==> src/rtl/regfile_access_ctrl.sv <==
// Register-file access sequencer. It serialises writebacks and operand fetches onto
// one register-file port set and hands the fetched operands to execute.
module regfile_access_ctrl #(
  parameter int DataWidth = 32
) (
  input  logic                 clk_i,
  input  logic                 rst_i,
  input  logic                 iss_valid_i,
  output logic                 iss_ready_o,
  input  logic [4:0]           rs1_addr_i,
  input  logic [4:0]           rs2_addr_i,
  input  logic                 rs1_en_i,
  input  logic                 rs2_en_i,
  output logic                 req_ra_o,
  output logic                 req_rb_o,
  output logic                 req_w_o,
  output logic [4:0]           raddr_a_o,
  output logic [4:0]           raddr_b_o,
  output logic [4:0]           waddr_a_o,
  input  logic [DataWidth-1:0] rdata_a_i,
  input  logic [DataWidth-1:0] rdata_b_i,
  output logic [DataWidth-1:0] wdata_a_o,
  input  logic                 wb_valid_i,
  output logic                 wb_ready_o,
  input  logic [4:0]           wb_addr_i,
  input  logic [DataWidth-1:0] wb_data_i,
  output logic                 op_valid_o,
  input  logic                 op_ready_i,
  output logic [DataWidth-1:0] op_a_o,
  output logic [DataWidth-1:0] op_b_o
);

  typedef enum logic [2:0] {IDLE, WRITE, READ, CAPT, HOLD} state_e;

  state_e state_q, state_d;

  logic                 idle_q, idle_d;
  logic                 reqRa_q, reqRa_d, reqRb_q, reqRb_d, reqW_q, reqW_d;
  logic                 useA_q, useA_d, useB_q, useB_d;
  logic [4:0]           raddrA_q, raddrA_d, raddrB_q, raddrB_d, waddr_q, waddr_d;
  logic [DataWidth-1:0] wdata_q, wdata_d, opA_q, opA_d, opB_q, opB_d;
  logic                 opValid_q, opValid_d;
  logic                 wbAccept, issAccept;

  // idle_q stays low for the first cycle after reset so no handshake lands on the release edge
  assign wbAccept  = idle_q & wb_valid_i;
  assign issAccept = idle_q & ~wb_valid_i & iss_valid_i;

  always_ff @(posedge clk_i or posedge rst_i) begin
    if (rst_i) state_q <= IDLE;
    else       state_q <= state_d;
  end

  always_comb begin
    state_d = state_q;
    case (state_q)
      IDLE:    if (wbAccept) state_d = WRITE;
               else if (issAccept) state_d = READ;
      WRITE:   state_d = IDLE;
      READ:    state_d = CAPT;
      CAPT:    state_d = HOLD;
      HOLD:    if (op_ready_i) state_d = IDLE;
      default: state_d = IDLE;
    endcase
  end

  always_comb begin
    idle_d    = (state_d == IDLE);
    reqRa_d   = 1'b0;
    reqRb_d   = 1'b0;
    reqW_d    = 1'b0;
    useA_d    = useA_q;
    useB_d    = useB_q;
    raddrA_d  = raddrA_q;
    raddrB_d  = raddrB_q;
    waddr_d   = waddr_q;
    wdata_d   = wdata_q;
    opA_d     = opA_q;
    opB_d     = opB_q;
    opValid_d = opValid_q;
    case (state_q)
      IDLE: begin
        if (wbAccept) begin
          waddr_d = wb_addr_i;
          wdata_d = wb_data_i;
          reqW_d  = |wb_addr_i;
        end else if (issAccept) begin
          raddrA_d = rs1_addr_i;
          raddrB_d = rs2_addr_i;
          reqRa_d  = rs1_en_i & (|rs1_addr_i);
          reqRb_d  = rs2_en_i & (|rs2_addr_i);
          useA_d   = rs1_en_i & (|rs1_addr_i);
          useB_d   = rs2_en_i & (|rs2_addr_i);
        end
      end
      // x0 and unused operands read as zero without touching the register file
      CAPT: begin
        opA_d     = useA_q ? rdata_a_i : '0;
        opB_d     = useB_q ? rdata_b_i : '0;
        opValid_d = 1'b1;
      end
      HOLD: begin
        if (op_ready_i) opValid_d = 1'b0;
      end
      default: ;
    endcase
  end

  always_ff @(posedge clk_i or posedge rst_i) begin
    if (rst_i) begin
      idle_q    <= 1'b0;
      reqRa_q   <= 1'b0;
      reqRb_q   <= 1'b0;
      reqW_q    <= 1'b0;
      useA_q    <= 1'b0;
      useB_q    <= 1'b0;
      raddrA_q  <= '0;
      raddrB_q  <= '0;
      waddr_q   <= '0;
      wdata_q   <= '0;
      opA_q     <= '0;
      opB_q     <= '0;
      opValid_q <= 1'b0;
    end else begin
      idle_q    <= idle_d;
      reqRa_q   <= reqRa_d;
      reqRb_q   <= reqRb_d;
      reqW_q    <= reqW_d;
      useA_q    <= useA_d;
      useB_q    <= useB_d;
      raddrA_q  <= raddrA_d;
      raddrB_q  <= raddrB_d;
      waddr_q   <= waddr_d;
      wdata_q   <= wdata_d;
      opA_q     <= opA_d;
      opB_q     <= opB_d;
      opValid_q <= opValid_d;
    end
  end

  assign iss_ready_o = idle_q & ~wb_valid_i;
  assign wb_ready_o  = idle_q;
  assign req_ra_o    = reqRa_q;
  assign req_rb_o    = reqRb_q;
  assign req_w_o     = reqW_q;
  assign raddr_a_o   = raddrA_q;
  assign raddr_b_o   = raddrB_q;
  assign waddr_a_o   = waddr_q;
  assign wdata_a_o   = wdata_q;
  assign op_a_o      = opA_q;
  assign op_b_o      = opB_q;
  assign op_valid_o  = opValid_q;

endmodule
==> config.mk <==
export PLATFORM = ihp-sg13g2
export DESIGN_NAME = regfile_access_ctrl
export DESIGN_NICKNAME = d
export VERILOG_FILES = /design/src/rtl/regfile_access_ctrl.sv
export SDC_FILE = /design/constraint.sdc
export NUM_CORES = 1
export LEC_CHECK = 0
export BUFFER_PORTS_ARGS = -buffer_cell sg13g2_buf_2
export CAP_MARGIN = 10
export CORE_AREA = 20 20 170 173
export CTS_BUF_LIST = sg13g2_buf_8
export CTS_CLUSTER_SIZE = 7
export DETAILED_ROUTE_END_ITERATION = 8
export DIE_AREA = 0 0 190 193
export PLACE_DENSITY = 0.69
export SETUP_SLACK_MARGIN = 0.02
export SLEW_MARGIN = 25
export SYNTH_ARGS = -nofsm -noshare
export SYNTH_HDL_FRONTEND = slang
export SYNTH_SLANG_ARGS = --single-unit
==> constraint.sdc <==
create_clock -name clk_i -period 2.51 [get_ports clk_i]
set_input_delay 0 -clock clk_i [delete_from_list [all_inputs] [get_ports clk_i]]
set_output_delay 0 -clock clk_i [all_outputs]
set_load 0.02 [all_outputs]
==> impl_metrics.ini, run 1 <==
[routing]
metal3WireLength_mm = 11.00
wl_metal2_mm = 13.52
vias = 4526
ant_nets = 0
wire_per_inst_microns = 29.06
drt_wl_total_mm = 24.82
post-route-drc-count = 0
viasPerCell = 5.300
route.metal4.wl_microns = 298
drtIter0Drc = 198
dr.pass1.iters = 4

[floorplan]
dieHeight_microns = 193
rows = 39
ios = 235
die-width_microns = 190
nWellTaps = 0
core_sq_mm = 0.02208
dieArea_sq_mm = 0.03667
initial_utilization_pct = 40.19

[cts]
cts_tree = built
clk_latency_ns = 0.29
clock_sinks = 121
ctsRootBufferMaster = buf_8
ctsResizeCount = 0
clk_pin_slew_ns = 0.02
cts_buffers = 49
cts.path.max_buffers = 3
h-tree-depth = 5

[pwr]
sequentialPowerShare_pct = 48.2
internal_power_uw = 6398
ir_drop_v = 0.01436
power.density_mw_per_mm2 = 615.8
power_leakage_uw = 0.6440
switching_share_pct = 26.97
pwr-share-comb_pct = 27.9
switching_power_uw = 2364
pwr-share-clk_pct = 24.0

[worst_hold_path]
hp-class = in -> reg

[final_layout]
fin_nets = 967
area_delta_synth_final_pct = 60.39
fin_cells = 854
num_antenna_cells = 0
fillers = 975
drive_gt1_share_pct = 33.49

[synth]
yosys.area.top_type_share_pct = 66.81
synth_comb_area_leader = simple AND/OR/NAND/NOR gates
synth_area_leaders = dfrbpq_1 (67%), nand2_1 (10%), mux2_1 (10%)
synth_mux_area_share_pct = 10.02
syn_nets = 541
yosys.cell_types.count = 19
yosys-top-cells-count = nand2_1 (128), dfrbpq_1 (121), o21ai_1 (64), mux2_1 (49), buf_1 (23)
ys_seq_area_share_pct = 66.81
synth-xor-area-share_pct = 0
yosys_warnings = 1
synth_ff_type = dfrbpq_1
avgSynthCellArea_sq_um = 20.97
synth-compound-area-share_pct = 7.198
synth_area_sq_mm = 0.008872
synth-simple-area-share_pct = 12.74
syn_inst = 423
yosysMostFrequentCell = nand2_1
synth-seq-cells = 121
synth_area_leader_cell = dfrbpq_1

[timing]
maxSlewViolCount = 0
hold_viol_final = 0
max-slew-margin-rel_pct = 86.27
post-route-period-util_pct = 62.08
skew_ns = 0.005719
setup_violations = 0
fin_crit_ns = 1.558
max_freq_mhz = 641.8
tightest_slew_ns = 0.3443
fin_tns_setup_ns = 0
timing.hold.ws_ns = 0.04837
rsz0062_at_grt = false
drv_fanout = 1

[global_routing]
grt_max_degree = 17
grt_pass1_wl_mm = 36.51
grt-ovfl-total = 0
track_usage_pct = 8.897
grt_antenna_before_repair = 0
grt_pass1_vias = 4849

[setup_path]
critPathKind = reg -> reg
critPathMaxStageDelay_ns = 0.39
start_kind = register
crit_slowest_cell = dlygate4sd3_1
crit_chain = nor3_2 > nand3_1 > buf_1 > a21oi_1 > dlygate4sd3_1
end_kind = register
critical_path_peak_fanout = 8
worstPathRequired_ns = 2.68
arrival_ns = 1.73

[place]
dpl.hpwl_mm = 17.58
place.gp.congestion = 0.6068
numPortBuffers = 234
dp_cells = 682

[status]
violations = max-fanout violations
status = finished with violations

[flow_run]
drv_cap = 0
[stage by stage]
step           util [%]  power (uW)  area, sq um  setup WS (ns)
2_1_floorplan         -        5502         8872         0.2300
3_3_place_gp      50.47        6469        11140          1.172
3_5_place_dp      50.47        6536        11140          1.091
4_1_cts           64.46        8748        14230         0.9842
5_1_grt           64.46        9153        14230         0.8506
6_report          64.46        8762        14230         0.9519
[cell families after synthesis]
family | count (synthesis)
compound gates | 70
buf+inv | 36
flops | 121
mux | 49
simple gates | 147
[cells in the final DEF (no fill, tap or decap)]
cell type and n:
buf_2 236, nand2_1 128, dfrbpq_1 121, dlygate4sd3_1 116
o21ai_1 64, buf_1 52, mux2_1 49, buf_8 49
inv_1 14, nor4_1 5, a21oi_1 5, nor2b_1 3
nand3b_1 2, and3_1 2, or2_1 2, and2_1 2
nor3_2 1, nand3_1 1, a21o_1 1, nor2_1 1
[area by class of cell]
cell class / count / area (sq um) / area share (%)
inverters: 7 / 38.10 / 0.2678
multi-input cells: 266 / 2658 / 18.68
clock inverters: 7 / 38.10 / 0.2678
clock buffers: 49 / 1156 / 8.122
repair buffers: 404 / 4413 / 31.01
flip-flops and latches: 121 / 5928 / 41.66
[routing by layer]
metal   part of all wire (%)  global-route usage [%]
Metal5                     0                       0
Metal2                    54                   22.77
Metal4                   1.2                 0.07444
Metal3                    44                   13.86
[sequential cells by signal, summed over array words and instances, names as in the netlist]
register and count:
state_q 3, useB_q 1, useA_q 1, wdata_a_o 32, waddr_a_o 5, req_ra_o 1, req_w_o 1, op_valid_o 1
op_a_o 32, req_rb_o 1, raddr_b_o 5, raddr_a_o 5, op_b_o 32, wb_ready_o 1
[critical path, delay by kind of cell (launching register included)]
kind	cells	cell delay, ns
AOI/OAI and AO/OA	1	0.10
buffers and inverters	2	0.65
DFF	1	0.21
and+or+nand+nor	2	0.49
[worst paths after layout]
check	startpoint	endpoint	slack (ns)	depth (start not counted)
max in group asynchronous	rst_i	op_a_o[7]	1.66	5
hold / removal	iss_valid_i	state_q[1]	0.05	3
hold reg to reg	op_b_o[0]	op_b_o[0]	0.28	2
setup reg to reg	state_q[1]	req_w_o	0.95	5
setup / recovery	state_q[1]	req_w_o	0.95	5
min in group asynchronous	rst_i	wdata_a_o[30]	0.06	2
[power by group through the flow]
stage	Combinational (uW)	Sequential, uW	Clock [uW]
final	2440	4220	2100
after global routing	2640	4300	2210
after CTS	2430	4210	2100
after detailed placement	2320	4210	0
after global placement	2270	4200	0
after floorplan	860	4640	0
[what timing repair did]
| item | CTS | global route |
|---|---|---|
| setup buffers | 0 | 0 |
| endpoints found under the hold margin | 120 | 0 |
| hold buffers | 116 | 0 |
Note: power is estimated with default switching activity, not from simulation.
==> run 2: changes to the inputs <==
==> constraint.sdc (replaced) <==
create_clock -name clk_i -period 1.45 [get_ports clk_i]
set_input_delay 0 -clock clk_i [delete_from_list [all_inputs] [get_ports clk_i]]
set_output_delay 0 -clock clk_i [all_outputs]
set_load 0.02 [all_outputs]
==> run 2 against run 1 <==
Effect of this change: the flow still finishes with violations (max-fanout violations); global-route usage rose by 0.88 points; core utilization is 0.59 points higher; via count is 4.3% higher; worst hold slack improved by 0.030 ns; clock power increased by 72%; sequential power up 74%; die area did not move; power increased by 75%; critical endpoint unchanged; largest power group unchanged; highest routed layer unchanged.
==> impl_metrics.ini, run 2 (synthesis gave the netlist of run 1 again) <==
[global_routing]
grt_pass1_vias = 5159
grt_pass1_wl_mm = 39.42
grt_max_degree = 17
grt_antenna_before_repair = 0
track_usage_pct = 9.782
grt-ovfl-total = 0

[status]
status = finished with violations
violations = max-fanout violations

[setup_path]
arrival_ns = 1.53
crit_chain = nor3_2 > nand3_1 > buf_2 > buf_2 > a21oi_1 > dlygate4sd3_1
end_kind = register
cpMostUsedCell = buf_2
crit_slowest_cell = dlygate4sd3_1
critPathMaxStageDelay_ns = 0.41
worstPathRequired_ns = 1.62
critPathKind = reg -> reg
critical_path_peak_fanout = 8
start_kind = register

[routing]
vias = 4720
drtIter0Drc = 234
metal3WireLength_mm = 11.73
wl_metal2_mm = 14.46
post-route-drc-count = 0
top_layer_used = Metal4
viasPerCell = 5.444
ant_nets = 0
route.metal4.wl_microns = 436
wire_per_inst_microns = 30.71
dr.pass1.iters = 4
drt_wl_total_mm = 26.62

[place]
dpl.hpwl_mm = 17.99
place.gp.congestion = 0.6216
numPortBuffers = 234

[floorplan]
die-width_microns = 190
dieHeight_microns = 193
rows = 39
ios = 235
initial_utilization_pct = 40.19
core_sq_mm = 0.02208
nWellTaps = 0
dieArea_sq_mm = 0.03667

[cts]
h-tree-depth = 5
clk_latency_ns = 0.30
clk_pin_slew_ns = 0.03
cts_tree = built
clock_sinks = 121
ctsRootBufferMaster = buf_8
cts.path.max_buffers = 3
cts_buffers = 49

[timing]
fin_tns_setup_ns = 0
hold_viol_final = 0
post-route-period-util_pct = 93.80
max-slew-margin-rel_pct = 90.59
max_freq_mhz = 735.2
tightest_slew_ns = 0.2359
rsz0062_at_grt = false
setup_violations = 0
maxSlewViolCount = 0
fin_crit_ns = 1.360
skew_ns = 0.003109
drv_fanout = 1

[final_layout]
fin_nets = 980
final_cell_mix = buf_2 (237), nand2_1 (128), dfrbpq_1 (121)
area_delta_synth_final_pct = 61.86
drive_gt1_share_pct = 33.45
num_antenna_cells = 0
utilization_pct = 65.05
final_common_cell = buf_2

[pwr]
power_leakage_uw = 0.6353
ir_drop_v = 0.02290
power.total_uw = 15290
power.density_mw_per_mm2 = 1065

[worst_hold_path]
hp-class = in -> reg

[flow_run]
drv_cap = 0
-- run 2: report_power, final --
part           switching, uW  total (uW)  internal (uW)
logic                   2400        4330           1940
clock network           1140        3620           2480
registers                621        7330           6710
-- run 2: through the flow --
| step | hold WS [ns] | instances | worst slack (ns) | instance area, sq um |
|---|---|---|---|---|
| global placement | 0.1746 | 693 | 0.3677 | 11250 |
| finish | 0.07848 | 867 | 0.08987 | 14360 |
| CTS | 0.06644 | 867 | 0.07638 | 14360 |
| detailed placement | 0.1759 | 694 | 0.2735 | 11250 |
| floorplan | 0.06082 | 423 | 0.1808 | 8874 |
| global route | 0.07173 | 867 | 0.02910 | 14360 |
-- run 2: final timing paths --
check	start	to	slack (ns)	cells after the start
setup / recovery	state_q[1]	req_w_o	0.09	6
hold / removal	iss_valid_i	state_q[1]	0.08	3
setup reg to reg	state_q[1]	req_w_o	0.09	6
hold reg to reg	op_b_o[1]	op_b_o[1]	0.28	2
max in group asynchronous	rst_i	op_a_o[19]	0.54	5
min in group asynchronous	rst_i	req_w_o	0.36	3
-- run 2: per-layer routing --
| layer | up-vias | track usage (%) |
|---|---|---|
| Metal5 | - | 0 |
| Metal2 | 2246 | 25.20 |
| Metal4 | 0 | 0.1117 |
| Metal3 | 72 | 15.09 |
| Metal1 | 2402 | - |
-- run 2: cell type report --
| cell class | instances | area [sq um] |
|---|---|---|
| Timing Repair Buffer | 417 | 4541 |
| Clock buffer | 49 | 1156 |
| Inverter | 7 | 39.92 |
| Clock inverter | 7 | 38.10 |
| Multi-Input combinational cell | 266 | 2658 |
| Sequential cell | 121 | 5928 |
| Fill cell | 981 | 7717 |
-- run 2: repair_timing --
item                       4_1_cts  5_1_grt
setup endpoints to repair        0        1
hold endpoints to repair       121        0
hold buffers                   117        0
gates resized for setup          0        2
setup buffers                    0        0
-- run 2: worst max-delay path: cells and delay by family (launching register included) --
kind	cells	cell delay (ns)
buffers and inverters	3	0.70
AOI/OAI and AO/OA	1	0.08
DFF	1	0.21
and+or+nand+nor	2	0.25
